===== src/rtl/mips_multicycle_control_fsm_if.sv =====
// Control bus between the multicycle MIPS control FSM and its datapath.
// master: the control FSM (drives strobes, reads opcode/ready).
// slave : the datapath side (drives opcode/ready, reads strobes).
interface mips_multicycle_control_fsm_if #(
  parameter int CNT_W = 32
);
  logic [5:0]       i_op_code;
  logic             i_mem_ready;
  logic [3:0]       o_state;
  logic             o_pc_write;
  logic             o_pc_write_cond;
  logic [1:0]       o_pc_src;
  logic             o_ir_write;
  logic             o_i_or_d;
  logic             o_mem_read;
  logic             o_mem_write;
  logic             o_mem_to_reg;
  logic             o_reg_dst;
  logic             o_w_en;
  logic             o_alu_src_a;
  logic [1:0]       o_alu_src_b;
  logic [1:0]       o_alu_op_code;
  logic             o_instr_retired;
  logic             o_illegal;
  logic [CNT_W-1:0] o_instr_count;

  modport master (
    input  i_op_code, i_mem_ready,
    output o_state, o_pc_write, o_pc_write_cond, o_pc_src, o_ir_write,
           o_i_or_d, o_mem_read, o_mem_write, o_mem_to_reg, o_reg_dst,
           o_w_en, o_alu_src_a, o_alu_src_b, o_alu_op_code,
           o_instr_retired, o_illegal, o_instr_count
  );

  modport slave (
    output i_op_code, i_mem_ready,
    input  o_state, o_pc_write, o_pc_write_cond, o_pc_src, o_ir_write,
           o_i_or_d, o_mem_read, o_mem_write, o_mem_to_reg, o_reg_dst,
           o_w_en, o_alu_src_a, o_alu_src_b, o_alu_op_code,
           o_instr_retired, o_illegal, o_instr_count
  );
endinterface


===== src/rtl/mips_multicycle_control_fsm.sv =====
// Multicycle MIPS control FSM: sequences a shared-ALU, unified-memory
// datapath through fetch/decode/execute/memory/write-back states.
// Optional feature macro MIPS_FSM_INSTR_COUNT_EN adds a wrapping
// retired-instruction counter on o_instr_count; otherwise it is tied to 0.
module mips_multicycle_control_fsm #(
  parameter int CNT_W = 32
) (
  input  logic i_clk,
  input  logic i_reset,
  mips_multicycle_control_fsm_if.master bus
);

  localparam logic [3:0] S_FETCH     = 4'd0;
  localparam logic [3:0] S_DECODE    = 4'd1;
  localparam logic [3:0] S_MEM_ADDR  = 4'd2;
  localparam logic [3:0] S_MEM_RD    = 4'd3;
  localparam logic [3:0] S_MEM_WB    = 4'd4;
  localparam logic [3:0] S_MEM_WR    = 4'd5;
  localparam logic [3:0] S_R_EXEC    = 4'd6;
  localparam logic [3:0] S_R_WB      = 4'd7;
  localparam logic [3:0] S_BRANCH    = 4'd8;
  localparam logic [3:0] S_JUMP      = 4'd9;
  localparam logic [3:0] S_ADDI_EXEC = 4'd10;
  localparam logic [3:0] S_ADDI_WB   = 4'd11;
  localparam logic [3:0] S_ILLEGAL   = 4'd12;

  localparam logic [5:0] OP_RTYPE = 6'h00;
  localparam logic [5:0] OP_J     = 6'h02;
  localparam logic [5:0] OP_BEQ   = 6'h04;
  localparam logic [5:0] OP_ADDI  = 6'h08;
  localparam logic [5:0] OP_LW    = 6'h23;
  localparam logic [5:0] OP_SW    = 6'h2B;

  localparam logic [1:0] ALU_ADD   = 2'b00;
  localparam logic [1:0] ALU_SUB   = 2'b01;
  localparam logic [1:0] ALU_FUNCT = 2'b10;

  logic [3:0] state;
  logic [3:0] state_nxt;

  // State register; reset abandons any in-flight instruction
  always_ff @(posedge i_clk) begin
    if (i_reset) state <= S_FETCH;
    else         state <= state_nxt;
  end

  // Next-state: memory states wait on ready, DECODE dispatches on opcode
  always_comb begin
    state_nxt = S_FETCH;
    case (state)
      S_FETCH:     state_nxt = bus.i_mem_ready ? S_DECODE : S_FETCH;
      S_DECODE: begin
        case (bus.i_op_code)
          OP_RTYPE:     state_nxt = S_R_EXEC;
          OP_LW, OP_SW: state_nxt = S_MEM_ADDR;
          OP_BEQ:       state_nxt = S_BRANCH;
          OP_J:         state_nxt = S_JUMP;
          OP_ADDI:      state_nxt = S_ADDI_EXEC;
          default:      state_nxt = S_ILLEGAL;
        endcase
      end
      S_MEM_ADDR:  state_nxt = (bus.i_op_code == OP_SW) ? S_MEM_WR : S_MEM_RD;
      S_MEM_RD:    state_nxt = bus.i_mem_ready ? S_MEM_WB : S_MEM_RD;
      S_MEM_WB:    state_nxt = S_FETCH;
      S_MEM_WR:    state_nxt = bus.i_mem_ready ? S_FETCH : S_MEM_WR;
      S_R_EXEC:    state_nxt = S_R_WB;
      S_R_WB:      state_nxt = S_FETCH;
      S_BRANCH:    state_nxt = S_FETCH;
      S_JUMP:      state_nxt = S_FETCH;
      S_ADDI_EXEC: state_nxt = S_ADDI_WB;
      S_ADDI_WB:   state_nxt = S_FETCH;
      S_ILLEGAL:   state_nxt = S_ILLEGAL;
      default:     state_nxt = S_FETCH;
    endcase
  end

  assign bus.o_state = state;

  // Per-state datapath strobes; everything is held low while in reset
  always_comb begin
    bus.o_pc_write      = 1'b0;
    bus.o_pc_write_cond = 1'b0;
    bus.o_pc_src        = 2'b00;
    bus.o_ir_write      = 1'b0;
    bus.o_i_or_d        = 1'b0;
    bus.o_mem_read      = 1'b0;
    bus.o_mem_write     = 1'b0;
    bus.o_mem_to_reg    = 1'b0;
    bus.o_reg_dst       = 1'b0;
    bus.o_w_en          = 1'b0;
    bus.o_alu_src_a     = 1'b0;
    bus.o_alu_src_b     = 2'b00;
    bus.o_alu_op_code   = ALU_ADD;
    bus.o_instr_retired = 1'b0;
    bus.o_illegal       = 1'b0;
    if (!i_reset) begin
      case (state)
        S_FETCH: begin
          bus.o_mem_read  = 1'b1;
          bus.o_alu_src_b = 2'b01;
          bus.o_ir_write  = bus.i_mem_ready;
          bus.o_pc_write  = bus.i_mem_ready;
        end
        S_DECODE: begin
          bus.o_alu_src_b = 2'b11;
        end
        S_MEM_ADDR: begin
          bus.o_alu_src_a = 1'b1;
          bus.o_alu_src_b = 2'b10;
        end
        S_MEM_RD: begin
          bus.o_mem_read = 1'b1;
          bus.o_i_or_d   = 1'b1;
        end
        S_MEM_WB: begin
          bus.o_mem_to_reg    = 1'b1;
          bus.o_w_en          = 1'b1;
          bus.o_instr_retired = 1'b1;
        end
        S_MEM_WR: begin
          bus.o_mem_write     = 1'b1;
          bus.o_i_or_d        = 1'b1;
          bus.o_instr_retired = bus.i_mem_ready;
        end
        S_R_EXEC: begin
          bus.o_alu_src_a   = 1'b1;
          bus.o_alu_op_code = ALU_FUNCT;
        end
        S_R_WB: begin
          bus.o_reg_dst       = 1'b1;
          bus.o_w_en          = 1'b1;
          bus.o_instr_retired = 1'b1;
        end
        S_BRANCH: begin
          bus.o_alu_src_a     = 1'b1;
          bus.o_alu_op_code   = ALU_SUB;
          bus.o_pc_write_cond = 1'b1;
          bus.o_pc_src        = 2'b01;
          bus.o_instr_retired = 1'b1;
        end
        S_JUMP: begin
          bus.o_pc_write      = 1'b1;
          bus.o_pc_src        = 2'b10;
          bus.o_instr_retired = 1'b1;
        end
        S_ADDI_EXEC: begin
          bus.o_alu_src_a = 1'b1;
          bus.o_alu_src_b = 2'b10;
        end
        S_ADDI_WB: begin
          bus.o_w_en          = 1'b1;
          bus.o_instr_retired = 1'b1;
        end
        S_ILLEGAL: begin
          bus.o_illegal = 1'b1;
        end
        default: ;
      endcase
    end
  end

`ifdef MIPS_FSM_INSTR_COUNT_EN
  logic [CNT_W-1:0] instr_count;

  // Retired-instruction counter, wraps naturally at CNT_W bits
  always_ff @(posedge i_clk) begin
    if (i_reset)                  instr_count <= {CNT_W{1'b0}};
    else if (bus.o_instr_retired) instr_count <= instr_count + {{(CNT_W-1){1'b0}}, 1'b1};
  end

  assign bus.o_instr_count = instr_count;
`else
  assign bus.o_instr_count = {CNT_W{1'b0}};
`endif

endmodule


===== src/flat_wrapper.sv =====
// flat-port wrapper written by rule: the top's interface ports become plain ports
module mips_multicycle_control_fsm_flat 
#(
  parameter int CNT_W = 32
)
  (i_clk, i_reset, bus_i_op_code, bus_i_mem_ready, bus_o_state, bus_o_pc_write, bus_o_pc_write_cond, bus_o_pc_src, bus_o_ir_write, bus_o_i_or_d, bus_o_mem_read, bus_o_mem_write, bus_o_mem_to_reg, bus_o_reg_dst, bus_o_w_en, bus_o_alu_src_a, bus_o_alu_src_b, bus_o_alu_op_code, bus_o_instr_retired, bus_o_illegal, bus_o_instr_count);
  mips_multicycle_control_fsm_if #(.CNT_W(CNT_W)) bus_i ();
  input  logic i_clk;
  input  logic i_reset;
  input wire logic [$bits(bus_i.i_op_code)-1:0] bus_i_op_code;
  input wire logic [$bits(bus_i.i_mem_ready)-1:0] bus_i_mem_ready;
  output wire logic [$bits(bus_i.o_state)-1:0] bus_o_state;
  output wire logic [$bits(bus_i.o_pc_write)-1:0] bus_o_pc_write;
  output wire logic [$bits(bus_i.o_pc_write_cond)-1:0] bus_o_pc_write_cond;
  output wire logic [$bits(bus_i.o_pc_src)-1:0] bus_o_pc_src;
  output wire logic [$bits(bus_i.o_ir_write)-1:0] bus_o_ir_write;
  output wire logic [$bits(bus_i.o_i_or_d)-1:0] bus_o_i_or_d;
  output wire logic [$bits(bus_i.o_mem_read)-1:0] bus_o_mem_read;
  output wire logic [$bits(bus_i.o_mem_write)-1:0] bus_o_mem_write;
  output wire logic [$bits(bus_i.o_mem_to_reg)-1:0] bus_o_mem_to_reg;
  output wire logic [$bits(bus_i.o_reg_dst)-1:0] bus_o_reg_dst;
  output wire logic [$bits(bus_i.o_w_en)-1:0] bus_o_w_en;
  output wire logic [$bits(bus_i.o_alu_src_a)-1:0] bus_o_alu_src_a;
  output wire logic [$bits(bus_i.o_alu_src_b)-1:0] bus_o_alu_src_b;
  output wire logic [$bits(bus_i.o_alu_op_code)-1:0] bus_o_alu_op_code;
  output wire logic [$bits(bus_i.o_instr_retired)-1:0] bus_o_instr_retired;
  output wire logic [$bits(bus_i.o_illegal)-1:0] bus_o_illegal;
  output wire logic [$bits(bus_i.o_instr_count)-1:0] bus_o_instr_count;
  assign bus_i.i_op_code = bus_i_op_code;
  assign bus_i.i_mem_ready = bus_i_mem_ready;
  assign bus_o_state = bus_i.o_state;
  assign bus_o_pc_write = bus_i.o_pc_write;
  assign bus_o_pc_write_cond = bus_i.o_pc_write_cond;
  assign bus_o_pc_src = bus_i.o_pc_src;
  assign bus_o_ir_write = bus_i.o_ir_write;
  assign bus_o_i_or_d = bus_i.o_i_or_d;
  assign bus_o_mem_read = bus_i.o_mem_read;
  assign bus_o_mem_write = bus_i.o_mem_write;
  assign bus_o_mem_to_reg = bus_i.o_mem_to_reg;
  assign bus_o_reg_dst = bus_i.o_reg_dst;
  assign bus_o_w_en = bus_i.o_w_en;
  assign bus_o_alu_src_a = bus_i.o_alu_src_a;
  assign bus_o_alu_src_b = bus_i.o_alu_src_b;
  assign bus_o_alu_op_code = bus_i.o_alu_op_code;
  assign bus_o_instr_retired = bus_i.o_instr_retired;
  assign bus_o_illegal = bus_i.o_illegal;
  assign bus_o_instr_count = bus_i.o_instr_count;
  mips_multicycle_control_fsm #(.CNT_W(CNT_W)) u_core (.i_clk(i_clk), .i_reset(i_reset), .bus(bus_i));
endmodule

===== config.mk =====
export PLATFORM = asap7
export DESIGN_NAME = mips_multicycle_control_fsm_flat
export DESIGN_NICKNAME = d
export VERILOG_FILES = /design/src/rtl/mips_multicycle_control_fsm_if.sv /design/src/rtl/mips_multicycle_control_fsm.sv /design/src/flat_wrapper.sv
export SDC_FILE = /design/constraint.sdc
export NUM_CORES = 1
export LEC_CHECK = 0
export BUFFER_PORTS_ARGS = -buffer_cell BUFx4_ASAP7_75t_R
export CAP_MARGIN = 20
export CORE_UTILIZATION = 48
export CORNER = BC
export DETAILED_ROUTE_END_ITERATION = 10
export GPL_TIMING_DRIVEN = 0
export PLACE_DENSITY = 0.87
export SLEW_MARGIN = 5
export SYNTH_ARGS = -nofsm -noshare
export SYNTH_HDL_FRONTEND = slang
export SYNTH_SLANG_ARGS = --single-unit

===== constraint.sdc =====
# times in ps, capacitances in fF
create_clock -name i_clk -period 235 [get_ports i_clk]
set_input_delay 0 -clock i_clk [delete_from_list [all_inputs] [get_ports i_clk]]
set_output_delay 0 -clock i_clk [all_outputs]
set_load 0.5 [all_outputs]

===== asap7_excerpts/config.mk =====
# Excerpt of asap7/config.mk
# A value set with ?= is a default, which the design's own settings replace.
export DONT_USE_CELLS          = *x1p*_ASAP7* *xp*_ASAP7*
export DONT_USE_CELLS          += SDF* ICG*
export IO_PLACER_H             ?= M4
export IO_PLACER_V             ?= M5
export PLACE_DENSITY ?= 0.60
export MIN_ROUTING_LAYER       ?= M2
export MIN_CLK_ROUTING_LAYER   ?= M4
export MAX_ROUTING_LAYER       ?= M7

===== asap7_excerpts/tech.lef =====
# Excerpt of asap7/lef/asap7_tech_1x_201209.lef
LAYER M1
  TYPE ROUTING ;
  DIRECTION VERTICAL ;
  PITCH 0.036 ;
  WIDTH 0.018 ;
END M1
LAYER M2
  TYPE ROUTING ;
  DIRECTION HORIZONTAL ;
  WIDTH 0.018 ;
  PITCH 0.045 0.036 ;
END M2
LAYER M3
  TYPE ROUTING ;
  DIRECTION VERTICAL ;
  PITCH 0.036 ;
  WIDTH 0.018 ;
END M3
LAYER M4
  TYPE ROUTING ;
  DIRECTION HORIZONTAL ;
  PITCH 0.048 ;
  WIDTH 0.024 ;
END M4
LAYER M5
  TYPE ROUTING ;
  DIRECTION VERTICAL ;
  PITCH 0.048 ;
  WIDTH 0.024 ;
END M5
LAYER M6
  TYPE ROUTING ;
  DIRECTION HORIZONTAL ;
  PITCH 0.064 ;
  WIDTH 0.032 ;
END M6
LAYER M7
  TYPE ROUTING ;
  DIRECTION VERTICAL ;
  PITCH 0.064 ;
  WIDTH 0.032 ;
  TYPE ROUTING ;
  DIRECTION VERTICAL ;
END M7
# Excerpt of asap7/lef/asap7sc7p5t_28_R_1x_220121a.lef
SITE asap7sc7p5t
  CLASS CORE ;
  SIZE 0.054 BY 0.270 ;
END asap7sc7p5t

===== asap7_excerpts/setRC.tcl =====
# Excerpt of asap7/setRC.tcl
# Resistance in kohm and capacitance in fF, per um of wire. Final timing uses extracted values instead.
set_layer_rc -layer M2 -resistance 4.62311E-02 -capacitance 1.84542E-01
set_layer_rc -layer M3 -resistance 3.63251E-02 -capacitance 1.53955E-01
set_layer_rc -layer M4 -resistance 2.03083E-02 -capacitance 1.89434E-01
set_layer_rc -layer M5 -resistance 1.93005E-02 -capacitance 1.71593E-01
set_layer_rc -layer M6 -resistance 1.18619E-02 -capacitance 1.76146E-01
set_layer_rc -layer M7 -resistance 1.25311E-02 -capacitance 1.47030E-01
set_wire_rc -signal -resistance 3.23151E-02 -capacitance 1.73323E-01
set_wire_rc -clock -resistance 5.13971E-02 -capacitance 1.44549E-01

===== asap7_excerpts/cells.lib =====
/* An excerpt, not the whole library; the values are those that the flow read. Cells: for some kinds
   of gate, the type with the most total area after synthesis of the first run. It also covers part
   of the worst setup path after layout of the first run. Delay tables are given for some arcs of
   that path, cut to the rows and columns near its slews and loads. Of an arc's conditions, only
   those that set its delay on the path are kept. Units and nominal conditions, the same in each
   file, are given once. Other cells, attributes and tables are omitted. */
/* asap7/lib/NLDM/asap7sc7p5t_AO_RVT_FF_nldm_211120.lib.gz */
library (asap7sc7p5t_AO_RVT_FF_nldm_211120) {
  delay_model : table_lookup;
  capacitive_load_unit (1,ff);
  leakage_power_unit : "1pW";
  time_unit : "1ps";
  voltage_unit : "1V";
  input_threshold_pct_fall : 50;
  input_threshold_pct_rise : 50;
  nom_temperature : 0;
  nom_voltage : 0.77;
  output_threshold_pct_fall : 50;
  output_threshold_pct_rise : 50;
  slew_lower_threshold_pct_fall : 10;
  slew_lower_threshold_pct_rise : 10;
  slew_upper_threshold_pct_fall : 90;
  slew_upper_threshold_pct_rise : 90;
  operating_conditions (PVT_0P77V_0C) {
    process : 1;
    temperature : 0;
    voltage : 0.77;
  }
  lu_table_template (delay_template_7x7_x1) {
    variable_1 : input_net_transition;
    variable_2 : total_output_net_capacitance;
  }
  cell (AO32x1_ASAP7_75t_R) {
    area : 0.11664;
    pin (Y) {
      direction : output;
      function : "(A1 * A2 * A3) + (B1 * B2)";
      max_capacitance : 46.08;
      timing () {
        related_pin : "B2";
        timing_sense : positive_unate;
        timing_type : combinational;
        when : "(A1 * A2 * !A3 * B1)";
        cell_rise (delay_template_7x7_x1) {
          index_1 ("5, 10");
          index_2 ("0.72, 1.44");
          values ( \
            "16.6578, 19.4343", \
            "17.5846, 20.3581" \
          );
        }
      }
    }
    pin (A1) {
      direction : input;
      capacitance : 0.555933;
      rise_capacitance : 0.551033;
      fall_capacitance : 0.555933;
    }
    pin (A2) {
      direction : input;
      capacitance : 0.469737;
      rise_capacitance : 0.469737;
      fall_capacitance : 0.466388;
    }
    pin (A3) {
      direction : input;
      capacitance : 0.517448;
      rise_capacitance : 0.517448;
      fall_capacitance : 0.513832;
    }
    pin (B1) {
      direction : input;
      capacitance : 0.485909;
      rise_capacitance : 0.485159;
      fall_capacitance : 0.485909;
    }
    pin (B2) {
      direction : input;
      capacitance : 0.443089;
      rise_capacitance : 0.443089;
      fall_capacitance : 0.437955;
    }
  }
}
/* asap7/lib/NLDM/asap7sc7p5t_INVBUF_RVT_FF_nldm_220122.lib.gz */
library (asap7sc7p5t_INVBUF_RVT_FF_nldm_211120) {
  lu_table_template (delay_template_7x7_x1) {
    variable_1 : input_net_transition;
    variable_2 : total_output_net_capacitance;
  }
  cell (BUFx2_ASAP7_75t_R) {
    area : 0.0729;
    leakage_power () {
      value : 86.9786;
    }
    pin (Y) {
      direction : output;
      function : "A";
      max_capacitance : 92.16;
      timing () {
        related_pin : "A";
        timing_sense : positive_unate;
        timing_type : combinational;
        cell_rise (delay_template_7x7_x1) {
          index_1 ("40, 80");
          index_2 ("5.76, 11.52");
          values ( \
            "27.2907, 35.1222", \
            "32.3042, 40.0777" \
          );
        }
      }
    }
    pin (A) {
      direction : input;
      capacitance : 0.577042;
      rise_capacitance : 0.577042;
      fall_capacitance : 0.576706;
    }
  }
  cell (BUFx4_ASAP7_75t_R) {
    area : 0.10206;
    pin (Y) {
      direction : output;
      function : "A";
      max_capacitance : 184.32;
      timing () {
        related_pin : "A";
        timing_sense : positive_unate;
        timing_type : combinational;
        cell_rise (delay_template_7x7_x1) {
          index_1 ("5, 10, 20");
          index_2 ("2.88, 5.76");
          values ( \
            "17.9418, 20.6091", \
            "19.4929, 22.2241", \
            "22.6094, 25.2545" \
          );
        }
      }
    }
    pin (A) {
      direction : input;
      capacitance : 0.581966;
      rise_capacitance : 0.581966;
      fall_capacitance : 0.581489;
    }
  }
}
/* asap7/lib/NLDM/asap7sc7p5t_SIMPLE_RVT_FF_nldm_211120.lib.gz */
library (asap7sc7p5t_SIMPLE_RVT_FF_nldm_250407) {
  lu_table_template (delay_template_7x7) {
    variable_1 : input_net_transition;
    variable_2 : total_output_net_capacitance;
  }
  cell (AND2x2_ASAP7_75t_R) {
    area : 0.08748;
    pin (Y) {
      direction : output;
      function : "(A * B)";
      max_capacitance : 92.16;
      timing () {
        related_pin : "B";
        timing_sense : positive_unate;
        timing_type : combinational;
        cell_rise (delay_template_7x7) {
          index_1 ("5, 10");
          index_2 ("1.44, 2.88");
          values ( \
            "14.5526, 17.064", \
            "16.0074, 18.5079" \
          );
        }
      }
    }
    pin (A) {
      direction : input;
      capacitance : 0.565527;
      rise_capacitance : 0.565527;
      fall_capacitance : 0.554236;
    }
    pin (B) {
      direction : input;
      capacitance : 0.577011;
      rise_capacitance : 0.576139;
      fall_capacitance : 0.577011;
    }
  }
  cell (AND4x1_ASAP7_75t_R) {
    area : 0.10206;
    cell_leakage_power : 60.849;
    leakage_power () {
      value : 60.849;
    }
    pin (Y) {
      direction : output;
      function : "(A * B * C * D)";
      max_capacitance : 46.08;
    }
    pin (A) {
      direction : input;
      capacitance : 0.65759;
      rise_capacitance : 0.656388;
      fall_capacitance : 0.65759;
    }
    pin (B) {
      direction : input;
      capacitance : 0.613859;
      rise_capacitance : 0.613859;
      fall_capacitance : 0.603316;
    }
    pin (C) {
      direction : input;
      capacitance : 0.612111;
      rise_capacitance : 0.612111;
      fall_capacitance : 0.600632;
    }
    pin (D) {
      direction : input;
      capacitance : 0.630056;
      rise_capacitance : 0.630056;
      fall_capacitance : 0.617848;
    }
  }
  cell (NOR2x1_ASAP7_75t_R) {
    area : 0.08748;
    cell_leakage_power : 45.8729;
    leakage_power () {
      value : 45.8729;
    }
    pin (Y) {
      direction : output;
      function : "(!A * !B)";
      max_capacitance : 46.08;
    }
    pin (A) {
      direction : input;
      capacitance : 1.08944;
      rise_capacitance : 1.05275;
      fall_capacitance : 1.08944;
    }
    pin (B) {
      direction : input;
      capacitance : 1.10419;
      rise_capacitance : 1.10419;
      fall_capacitance : 1.10223;
    }
  }
  cell (XOR2x2_ASAP7_75t_R) {
    area : 0.16038;
    pin (Y) {
      direction : output;
      function : "(A * !B) + (!A * B)";
      max_capacitance : 92.16;
      timing () {
        related_pin : "B";
        timing_sense : non_unate;
        timing_type : combinational;
        cell_rise (delay_template_7x7) {
          index_1 ("20, 40");
          index_2 ("1.44, 2.88");
          values ( \
            "28.3523, 30.9757", \
            "32.7811, 35.3928" \
          );
        }
      }
    }
    pin (A) {
      direction : input;
      capacitance : 0.995826;
      rise_capacitance : 0.918719;
      fall_capacitance : 0.995826;
    }
    pin (B) {
      direction : input;
      capacitance : 1.08174;
      rise_capacitance : 1.08174;
      fall_capacitance : 1.0752;
    }
  }
}
/* asap7/lib/NLDM/asap7sc7p5t_SEQ_RVT_FF_nldm_220123.lib */
library (asap7sc7p5t_SEQ_RVT_FF_nldm_220123) {
  lu_table_template (delay_template_7x7) {
    variable_1 : input_net_transition;
    variable_2 : total_output_net_capacitance;
  }
  cell (DFFHQNx1_ASAP7_75t_R) {
    area : 0.2916;
    leakage_power () {
      value : 150.698;
    }
    pin (QN) {
      direction : output;
      function : "IQN";
      max_capacitance : 46.08;
      timing () {
        related_pin : "CLK";
        timing_sense : non_unate;
        timing_type : rising_edge;
        cell_rise (delay_template_7x7) {
          index_1 ("5, 10");
          index_2 ("5.76, 11.52, 23.04");
          values ( \
            "51.6495, 67.6078, 98.0141", \
            "53.2093, 69.1807, 99.5755" \
          );
        }
      }
    }
    pin (CLK) {
      direction : input;
      capacitance : 0.52201;
      rise_capacitance : 0.517449;
      fall_capacitance : 0.52201;
    }
    pin (D) {
      direction : input;
      capacitance : 0.62135;
      rise_capacitance : 0.62135;
      fall_capacitance : 0.619256;
    }
    ff (IQN,IQNN) {
      clocked_on : "CLK";
      next_state : "!D";
    }
  }
}

# The excerpt's cells in the synthesized netlist of the first run
[synth_cell_usage] lib_cell="BUFx2" n=37 total_area_um2=2.697
[synth_cell_usage] lib_cell="DFFHQNx1" n=4 total_area_um2=1.166
[synth_cell_usage] lib_cell="NOR2x1" n=13 total_area_um2=1.137
[synth_cell_usage] lib_cell="AND4x1" n=8 total_area_um2=0.816
[synth_cell_usage] lib_cell="AND2x2" n=7 total_area_um2=0.612
[synth_cell_usage] lib_cell="AO32x1" n=3 total_area_um2=0.350
[synth_cell_usage] lib_cell="XOR2x2" n=2 total_area_um2=0.321
[synth_cell_usage] lib_cell="other types (27)" n=54 total_area_um2=5.497
[synth_cell_usage] lib_cell="total" n=128 total_area_um2=12.597

# Cell delays on the worst setup path of the routed design of the first run
# With extracted wires. A load is pins plus wire; the timer also models wire resistance, so a delay can differ from the table's value at that load.
[layout_launch] path_type="flip-flop to output port" launch_clock_arrival_ps=24.8
[layout_path_arcs] lib_cell="DFFHQNx1" arc="CLK to QN" edge_in_out="rise to rise" input_wire_delay_ps=0.0 input_transition_ps=7.0 fanout=5 output_load_fF=6.09 arc_delay_ps=52.8 t_out_ps=77.7
[layout_path_arcs] lib_cell="BUFx2" arc="A to Y" edge_in_out="rise to rise" input_wire_delay_ps=0.8 input_transition_ps=45.0 fanout=10 output_load_fF=9.36 arc_delay_ps=32.2 t_out_ps=110.7
[layout_path_arcs] lib_cell="XOR2x2" arc="B to Y" edge_in_out="rise to rise" input_wire_delay_ps=1.3 input_transition_ps=33.1 fanout=1 output_load_fF=0.50 arc_delay_ps=29.5 t_out_ps=141.5
[layout_path_arcs] lib_cell="AO32x1" arc="B2 to Y" edge_in_out="rise to rise" input_wire_delay_ps=0.0 input_transition_ps=6.6 fanout=1 output_load_fF=0.67 arc_delay_ps=16.8 t_out_ps=158.3
[layout_path_arcs] lib_cell="AND2x2" arc="B to Y" edge_in_out="rise to rise" input_wire_delay_ps=0.1 input_transition_ps=9.6 fanout=1 output_load_fF=0.61 arc_delay_ps=14.4 t_out_ps=172.8
[layout_path_arcs] lib_cell="BUFx4" arc="A to Y" edge_in_out="rise to rise" input_wire_delay_ps=0.0 input_transition_ps=6.0 fanout=1 output_load_fF=0.62 arc_delay_ps=16.2 t_out_ps=189.0
[layout_path_end] arrival_ps=189.1 required_time_ps=235.0 slack_ps=45.9

==> results of run 1 <==
==> power groups by stage <==
stage | logic, mW | registers (mW) | clock network, mW
6_report | 0.0931 | 0.0308 | 0.0265
5_1_grt | 0.0969 | 0.0309 | 0.0280
4_1_cts | 0.0922 | 0.0308 | 0.0265
3_5_place_dp | 0.0921 | 0.0313 | 0
3_3_place_gp | 0.0917 | 0.0313 | 0
2_1_floorplan | 0.0669 | 0.0312 | 0
==> cell usage in the layout (no fill, tap or decap), types with 4 or more instances in the layout <==
cell,n
OA21x2,6
OR3x1,4
AO21x1,4
AND3x1,5
BUFx4,30
DFFHQNx1,4
TIELOx1,32
BUFx2,40
INVx1,4
AND4x1,8
NOR2x1,13
AND2x2,7
==> area by class of cell <==
cell class	instances	area [um^2]
Multi-Input combinational cell	73	7.54
Fill cell	143	6.39
Buffer	41	3.22
Timing Repair Buffer	30	3.06
Tie cell	32	1.40
Sequential cell	4	1.17
Tap cell	36	1.05
Inverter	9	0.627
Clock buffer	3	0.219
==> per-stage QoR <==
step	worst slack (ps)	area [um^2]
final	45.9	18.3
after global routing	41.8	18.3
after CTS	46.2	18.3
after detailed placement	65.7	18.1
after global placement	67.0	18.1
after floorplan	75.7	14.0
==> cells by family after synthesis <==
group                    share of synthesized area
AND/OR/NAND/NOR                              0.376
XOR/XNOR                                    0.0382
flip-flops                                  0.0926
buffers and inverters                        0.306
adder cells (fa/ha/maj)                     0.0104
AO/OA/AOI/OAI                                0.174
other                                      0.00347
==> per-layer routing <==
metal  global-route usage  up-vias  wire length (um)
M4                 0.0342       26                51
M6                      0        0                 0
M7                      0        -                 0
M1                      -      496                 -
M2                  0.140      572                98
M3                  0.143      115               132
M5                 0.0299        0                18
==> worst max-delay path, cell delays in order (launching register included) <==
cell	delay, ps
DFFHQNx1	53
BUFx2	32
XOR2x2	30
AO32x1	17
AND2x2	14
BUFx4	16
==> worst max path at each step <==
stage	from	end	slack, ps	cells after the start
finish	u_core.bus.o_state[2]	bus_o_w_en	46	5
global route	u_core.bus.o_state[2]	bus_o_w_en	42	5
CTS	u_core.bus.o_state[2]	bus_o_w_en	46	5
detailed placement	u_core.bus.o_state[2]	u_core.bus.o_state[3]	66	5
global placement	u_core.bus.o_state[2]	u_core.bus.o_state[3]	67	5
floorplan	u_core.bus.o_state[2]	u_core.bus.o_state[3]	76	5
==> results.txt, run 1 <==
----------------------------------------------------
[Run status]
  Run status ... completed

[Power]
  Portion of total power attributed to the clock network ... 0.176
  Largest voltage drop on the vdd net ... 0.00368 V
  Overall power ... 0.150 mW
  Cell Int Power ... 0.0997 mW
  Ratio of total power to cell area ... 8230 nW/um^2
  Reg power frac ... 0.205
  Net switching share of the total power ... 0.337
  Net switching power ... 0.0507 mW
  Share of total power in combinational logic ... 0.619
  Leakage power of the design ... 13.2 nW

[Clocking]
  CTS HTree Levels ... 1
  Post-cts resize count ... 0
  TritonCTS clock tree ... done
  Latest clock arrival within the worst-skew pair ... 25 ps
  Number of sinks handled by clock tree synthesis ... 4
  Cts bufs inserted ... 3
  Root Buffer ... BUFx2
  Hold buffer count at cts ... 0
  Deepest clock path buffer count ... 2
  Clock transition time at the flip-flop clock pins of the worst setup and hold paths ... 7 ps
  Setup repair bufs after CTS ... 0

[STA]
  Share of the cycle needed by the critical path after routing ... 0.805
  Least-Margin Pin Slew ... 45.0 ps
  Clock skew after layout ... 0.881 ps
  Final hold vios ... 0
  Max-slew violations ... 0
  Achievable frequency ... 5290 MHz
  RSZ-0062 raised after global routing ... false
  Worst slew margin ... 0.859
  Accumulated negative setup slack ... 0 ps
  Final min period ... 189 ps
  Final setup fails ... 0
  Worst hold slack ... 18.2 ps

[Final layout]
  Layout-stage area growth over the synthesis result ... 45.1%
  Diode count ... 0
  Net count, final ... 203
  Number of standard cells in the layout, taps in and fillers out ... 228
  Max reg flops ... 4
  Share of layout cells above drive strength 1 ... 0.547
  Post-layout util ... 0.741

[Worst setup path]
  Startpoint types ... flop
  Element type at the critical path end ... output port
  Worst r2r src ... u_core.bus.o_state[2]
  Data arrival time at the worst-slack endpoint ... 189 ps
  Type of the setup path with the least slack ... flop to output port
  Setup slack of the most critical reg-to-reg path ... 66 ps
  Max Fanout on Critical Path ... 10
  R2R cell count ... 5
  R2r endpoint ... u_core.bus.o_state[3]
  Worst endpoint required time ... 235 ps

[Synth]
  Most frequent cells after synthesis ... BUFx2 (37), NOR2x1 (13), AND4x1 (8)
  Number of instances in the synthesized netlist ... 128
  Yosys cell types ... 34
  Dominant cell by count in the synthesized netlist ... BUFx2
  Area share of the largest cell type after synthesis ... 0.214
  Async set-or-reset flop fraction in the synthesized netlist ... 0
  Main flop type after synthesis ... DFFHQNx1
  Area contributors post-synth ... BUFx2 (21%), DFFHQNx1 (9.3%), NOR2x1 (9.0%)
  Post-synthesis register bit count ... 4
  YS warnings ... 1
  Cell type with the highest aggregate area in the netlist ... BUFx2
  Register area share after synthesis ... 0.0926
  Post-Synthesis Cell Area ... 12.6 um^2
  Post-Syn Area per Cell ... 0.0984 um^2

[Drt]
  Number of search-and-repair iterations in the first detailed-routing pass ... 2
  Mean number of vias per cell ... 5.30
  Post-detailed-route count of antenna-violating nets ... 0
  Iteration-0 DRC count of the detailed router ... 66
  Wire length reported by the detailed router ... 301 um
  Routed vias ... 1209
  Detailed-route DRC error count ... 0
  Avg WL per Cell ... 1.32 um

[Place]
  Placer congestion estimate ... 0.476
  Post-DP HPWL ... 261 um
  IO buf count ... 30
  Placed cell count ... 225

[Floorplan]
  I/O pins ... 63
  # rows ... 18
  Standard cell core area ... 24.7 um^2
  Die boundary height ... 7.12 um
  Effective utilization at floorplan ... 0.511
  Area of the die ... 50.7 um^2
  Floorplan die width ... 7.12 um

[Global routing]
  Maximum number of pins on one net before global-route repair ... 11
  Via count of the first global-routing pass ... 1166
  Global-route wire length before repair ... 485 um
  Overflow left after global routing ... 0
  Overall track demand over capacity in global routing ... 0.0714

[Hold path]
  Hold endpoint ... u_core.bus.o_state[2]
  Hold Path Stages ... 4
  Hold Crit Start ... i_reset
  Worst hold path class ... input port to flop

[Job]
  Max-cap check violation count ... 0

----------------------------------------------------
Power figures use the tool's default switching activity.
==> inputs of run 2 (changes only) <==
Settings changed: CORE_UTILIZATION 48 to 44, PLACE_DENSITY 0.87 to 0.81.
Clock period 235 ps to 190 ps, I/O delays scaled along.
==> run 2 against run 1 <==
Global-route usage down 0.25 points. Cell count up 0.44%. Register-to-register slack worse by 40 ps. Via count down 5.0%. Sequential share of layout area up 0.075 points. Wire length down 3.0%. Cell area about the same. Largest power group unchanged. Flip-flop and latch count unchanged. Clock skew up 0.088 ps. First-iteration DRC count down 45%. Largest cell class unchanged. Die area up 6.5%. Sequential power up 24%. Critical path type unchanged.
==> results.txt, run 2 (synthesis results as in run 1) <==
----------------------------------------------------
[Run status]
  Run status ... completed

[STA]
  Share of the cycle needed by the critical path after routing ... 0.940
  Final min period ... 179 ps
  RSZ-0062 raised after global routing ... false
  Worst slew margin ... 0.906
  Final setup fails ... 0
  Least-Margin Pin Slew ... 30.2 ps
  Accumulated negative setup slack ... 0 ps
  Achievable frequency ... 5600 MHz
  Clock skew after layout ... 0.970 ps
  Worst hold slack ... 18.5 ps
  Max-slew violations ... 0
  Final hold vios ... 0

[Final layout]
  Max reg flops ... 4
  Number of standard cells in the layout, taps in and fillers out ... 229
  Finished layout cell area ... 18.3 um^2
  Diode count ... 0
  Commonest cells after routing, fill and taps aside ... BUFx2 (38), TIELOx1 (32), BUFx4 (30)
  Post-layout util ... 0.674
  Leading cell type in the layout, fill and taps excluded ... BUFx2
  Layout-stage area growth over the synthesis result ... 45.3%
  Share of layout cells above drive strength 1 ... 0.550
  Net count, final ... 202

[Global routing]
  Global-route wire length before repair ... 479 um
  Maximum number of pins on one net before global-route repair ... 11
  Overall track demand over capacity in global routing ... 0.0689
  Via count of the first global-routing pass ... 1144
  Overflow left after global routing ... 0

[Worst setup path]
  Type of the setup path with the least slack ... flop to output port
  Element type at the critical path end ... output port
  Cell type of the slowest stage on the worst timing path ... DFFHQNx2
  Crit path largest cell delay ... 51 ps
  Data arrival time at the worst-slack endpoint ... 179 ps
  Buffers and inverters on the worst path ... 2
  R2R cell count ... 6
  Worst r2r src ... u_core.bus.o_state[3]
  Largest delay share family, worst path ... flip-flops
  Setup slack of the most critical reg-to-reg path ... 26 ps
  Cells along the critical path ... BUFx3, XOR2x2, AO32x1, AND2x2, BUFx4
  Startpoint types ... flop
  Max Fanout on Critical Path ... 10
  Worst endpoint required time ... 190 ps
  R2r endpoint ... u_core.bus.o_state[3]
  Startpoint of the most critical setup path ... u_core.bus.o_state[2]

[Clocking]
  Deepest clock path buffer count ... 2
  Hold buffer count at cts ... 0
  Clock transition time at the flip-flop clock pins of the worst setup and hold paths ... 7 ps
  TritonCTS clock tree ... done
  Number of sinks handled by clock tree synthesis ... 4
  Latest clock arrival within the worst-skew pair ... 25 ps
  Cts bufs inserted ... 3
  CTS HTree Levels ... 1
  Root Buffer ... BUFx2

[Drt]
  Routed vias ... 1148
  Wire length reported by the detailed router ... 292 um
  Avg WL per Cell ... 1.28 um
  Detailed-route DRC error count ... 0
  Mean number of vias per cell ... 5.01
  Number of search-and-repair iterations in the first detailed-routing pass ... 4
  Post-detailed-route count of antenna-violating nets ... 0
  Iteration-0 DRC count of the detailed router ... 36

[Power]
  Leakage power of the design ... 13.2 nW
  Net switching power ... 0.0622 mW
  Largest voltage drop on the vdd net ... 0.00382 V
  Cell Int Power ... 0.123 mW
  Share of total power in combinational logic ... 0.617
  Ratio of total power to cell area ... 10100 nW/um^2
  Reg power frac ... 0.207
  Portion of total power attributed to the clock network ... 0.176
  Net switching share of the total power ... 0.335

[Floorplan]
  Floorplan die width ... 7.35 um
  Standard cell core area ... 27.1 um^2
  I/O pins ... 63
  # rows ... 19
  Area of the die ... 54.0 um^2
  Die boundary height ... 7.35 um
  Effective utilization at floorplan ... 0.464

[Hold path]
  Worst hold path class ... input port to flop
  Hold Crit Start ... i_reset
  Hold endpoint ... u_core.bus.o_state[1]
  Hold Path Stages ... 4

[Place]
  Post-DP HPWL ... 259 um
  Instance area after placement ... 18.1 um^2
  IO buf count ... 30
  Placer congestion estimate ... 0.485
  Placed cell count ... 227

[Job]
  Max-cap check violation count ... 0

----------------------------------------------------
[run 2: changes by cell type in the layout (fill, tap and decap cells not counted), sizes merged]
| cell | delta |
|---|---|
| BUF | -1 |
[run 2: power by group through the flow]
| stage | combinational [mW] | sequential, mW | clock, mW |
|---|---|---|---|
| 2_1_floorplan | 0.0828 | 0.0385 | 0 |
| 3_3_place_gp | 0.113 | 0.0387 | 0 |
| 3_5_place_dp | 0.114 | 0.0387 | 0 |
| 4_1_cts | 0.114 | 0.0381 | 0.0330 |
| 5_1_grt | 0.120 | 0.0385 | 0.0350 |
| 6_report | 0.114 | 0.0383 | 0.0327 |
[run 2: worst max path at each step]
stage | cells after the start | slack, ps | end
2_1_floorplan | 5 | 31 | u_core.bus.o_state[3]
3_3_place_gp | 5 | 23 | u_core.bus.o_state[3]
3_5_place_dp | 5 | 23 | u_core.bus.o_state[3]
4_1_cts | 5 | 1 | bus_o_w_en
5_1_grt | 5 | 6 | bus_o_w_en
6_report | 5 | 11 | bus_o_w_en
[run 2: per-layer routing]
metal,up-vias,global-route usage,routed length [um]
M4,28,0.0338,44
M5,0,0.0337,24
M7,-,0,0
M6,0,0,0
M1,494,-,-
M3,81,0.135,132
M2,545,0.135,91
[run 2: cell type report]
cell class	instances	area, um^2
Fill cell	173	8.85
Multi-Input combinational cell	73	7.54
Buffer	40	3.16
Timing Repair Buffer	30	3.06
Tie cell	32	1.40
Sequential cell	4	1.18
Tap cell	38	1.11
Inverter	9	0.627
Clock buffer	3	0.219
[run 2: through the flow]
stage	setup slack, ps	power, mW
after floorplan	30.7	0.121
after global placement	22.9	0.152
after detailed placement	22.9	0.153
after CTS	0.973	0.185
after global routing	5.91	0.193
final	11.4	0.185
[run 2: worst reg2reg max path, delay by kind of cell (launching register included)]
| family | cells | stage delay [ps] |
|---|---|---|
| compound gates | 2 | 33 |
| buf+inv | 2 | 30 |
| flops | 1 | 37 |
| simple gates | 2 | 53 |
[run 2: what timing repair did]
| action | CTS | global route |
|---|---|---|
| setup endpoints to repair | 0 | 1 |
| hold endpoints to repair | 0 | 0 |
| gates resized for setup | 0 | 2 |
| setup buffers | 0 | 0 |
==> inputs of run 3 (changes only) <==
Settings changed: RECOVER_POWER set to 100.
==> run 3 against run 2 <==
Setup slack worse by 1.6 ps. Via count is 0.17% lower. Non-clock buffer count stayed put. Critical endpoint is now bus_o_pc_write. Largest cell class unchanged.
==> results.txt, run 3 (synthesis results as in run 1) <==
----------------------------------------------------
[Final layout]
  Net count, final ... 202
  Leading cell type in the layout, fill and taps excluded ... BUFx2
  Commonest cells after routing, fill and taps aside ... BUFx2 (40), TIELOx1 (32), BUFx4 (30)
  Number of standard cells in the layout, taps in and fillers out ... 229
  Max reg flops ... 4
  Layout-stage area growth over the synthesis result ... 43.3%
  Diode count ... 0
  Share of layout cells above drive strength 1 ... 0.545

[Drt]
  Detailed-route DRC error count ... 0
  Post-detailed-route count of antenna-violating nets ... 0
  Iteration-0 DRC count of the detailed router ... 39
  Avg WL per Cell ... 1.28 um
  Number of search-and-repair iterations in the first detailed-routing pass ... 4
  Length of routed M4 wiring ... 45 um
  Wire length on M3 ... 132 um
  Mean number of vias per cell ... 5.00
  Uppermost layer routed ... M5
  Length of routed wiring on M2 ... 90 um
  Routed vias ... 1146
  Wire length reported by the detailed router ... 292 um

[Worst setup path]
  Element type at the critical path end ... output port
  Cell type of the slowest stage on the worst timing path ... DFFHQNx1
  Cells along the critical path ... BUFx2, INVx1, AND2x2, AND4x1, OR2x2, BUFx4
  Worst endpoint required time ... 190 ps
  Largest delay share family, worst path ... simple AND/OR/NAND/NOR gates
  Data arrival time at the worst-slack endpoint ... 180 ps
  Buffers and inverters on the worst path ... 3
  Crit path largest cell delay ... 32 ps
  Startpoint types ... flop
  Type of the setup path with the least slack ... flop to output port
  Max Fanout on Critical Path ... 7

[Power]
  Cell Int Power ... 0.121 mW
  Largest voltage drop on the vdd net ... 0.00380 V
  Reg power frac ... 0.208
  Leakage power of the design ... 12.7 nW
  Net switching power ... 0.0609 mW
  Share of total power in combinational logic ... 0.612
  Overall power ... 0.182 mW
  Net switching share of the total power ... 0.335
  Portion of total power attributed to the clock network ... 0.180
  Ratio of total power to cell area ... 10100 nW/um^2

[STA]
  RSZ-0062 raised after global routing ... false
  Final hold vios ... 0
  Accumulated negative setup slack ... 0 ps
  Max-slew violations ... 0
  Clock skew after layout ... 0.969 ps
  Worst hold slack ... 18.1 ps
  Final setup fails ... 0
  Share of the cycle needed by the critical path after routing ... 0.948
  Final min period ... 180 ps
  Worst slew margin ... 0.887
  Achievable frequency ... 5550 MHz
  Least-Margin Pin Slew ... 36.1 ps

[Floorplan]
  Standard cell core area ... 27.1 um^2
  Area of the die ... 54.0 um^2
  I/O pins ... 63
  # rows ... 19
  Die boundary height ... 7.35 um
  Effective utilization at floorplan ... 0.464
  Floorplan die width ... 7.35 um

[Clocking]
  Clock transition time at the flip-flop clock pins of the worst setup and hold paths ... 7 ps
  Cts bufs inserted ... 3
  CTS HTree Levels ... 1
  Root Buffer ... BUFx2
  Deepest clock path buffer count ... 2
  Hold buffer count at cts ... 0
  Number of sinks handled by clock tree synthesis ... 4
  Setup repair bufs after CTS ... 0
  TritonCTS clock tree ... done
  Latest clock arrival within the worst-skew pair ... 25 ps

[Global routing]
  Maximum number of pins on one net before global-route repair ... 11
  Global-route wire length before repair ... 479 um
  Via count of the first global-routing pass ... 1144
  Overflow left after global routing ... 0
  Overall track demand over capacity in global routing ... 0.0689

[Hold path]
  Worst hold path class ... input port to flop

[Place]
  IO buf count ... 30
  Placed cell count ... 227
  Post-DP HPWL ... 259 um
  Placer congestion estimate ... 0.485

[Run status]
  Run status ... completed

[Job]
  Max-cap check violation count ... 0

----------------------------------------------------
[run 3: changes by cell type in the layout (fill, tap and decap cells not counted)]
cell,change
AND2x2,+1
AND2x4,-1
BUFx2,+2
BUFx6f,-2
INVx1,+1
INVx4,-1
[run 3: final timing paths]
kind | start | endpoint | slack [ps] | cells past startpoint
worst min-delay path | i_reset | u_core.bus.o_state[1] | 18 | 4
worst min register to register | u_core.bus.o_state[3] | u_core.bus.o_state[0] | 66 | 2
worst max-delay path | u_core.bus.o_state[0] | bus_o_pc_write | 10 | 6
worst max register to register | u_core.bus.o_state[0] | u_core.bus.o_state[2] | 22 | 6
[run 3: worst min-delay path: cells and delay by family]
family,cells,cell delay (ps)
AOI/OAI and AO/OA,2,27
buffers and inverters,2,25
[run 3: cell type report]
class	instances	area [um^2]
Inverter	9	0.583
Tap cell	38	1.11
Timing Repair Buffer	30	3.06
Sequential cell	4	1.18
Buffer	40	3.02
Tie cell	32	1.40
Multi-Input combinational cell	73	7.48
Clock buffer	3	0.219
Fill cell	179	9.10
[run 3: power by group through the flow]
| stage | clock network, mW | registers [mW] | logic (mW) |
|---|---|---|---|
| 5_1_grt | 0.0350 | 0.0381 | 0.117 |
| 4_1_cts | 0.0330 | 0.0381 | 0.114 |
| 3_3_place_gp | 0 | 0.0387 | 0.113 |
| 2_1_floorplan | 0 | 0.0385 | 0.0828 |
| 3_5_place_dp | 0 | 0.0387 | 0.114 |
| 6_report | 0.0327 | 0.0379 | 0.111 |
[run 3: routing by layer]
layer | global-route usage | up-vias
M6 | 0 | 0
M1 | - | 494
M3 | 0.135 | 87
M2 | 0.135 | 537
M7 | 0 | -
M5 | 0.0337 | 0
M4 | 0.0338 | 28
[run 3: repair_timing]
action,in CTS,in global routing
setup endpoints to repair,0,1
hold endpoints to repair,0,0
resized for setup,0,2
[run 3: through the flow]
step	instance area (um^2)	utilization	worst slack, ps
2_1_floorplan	14.0	-	30.7
4_1_cts	18.3	0.676	0.973
3_3_place_gp	18.1	0.668	22.9
3_5_place_dp	18.1	0.668	22.9
5_1_grt	18.1	0.665	3.54
6_report	18.1	0.665	9.86
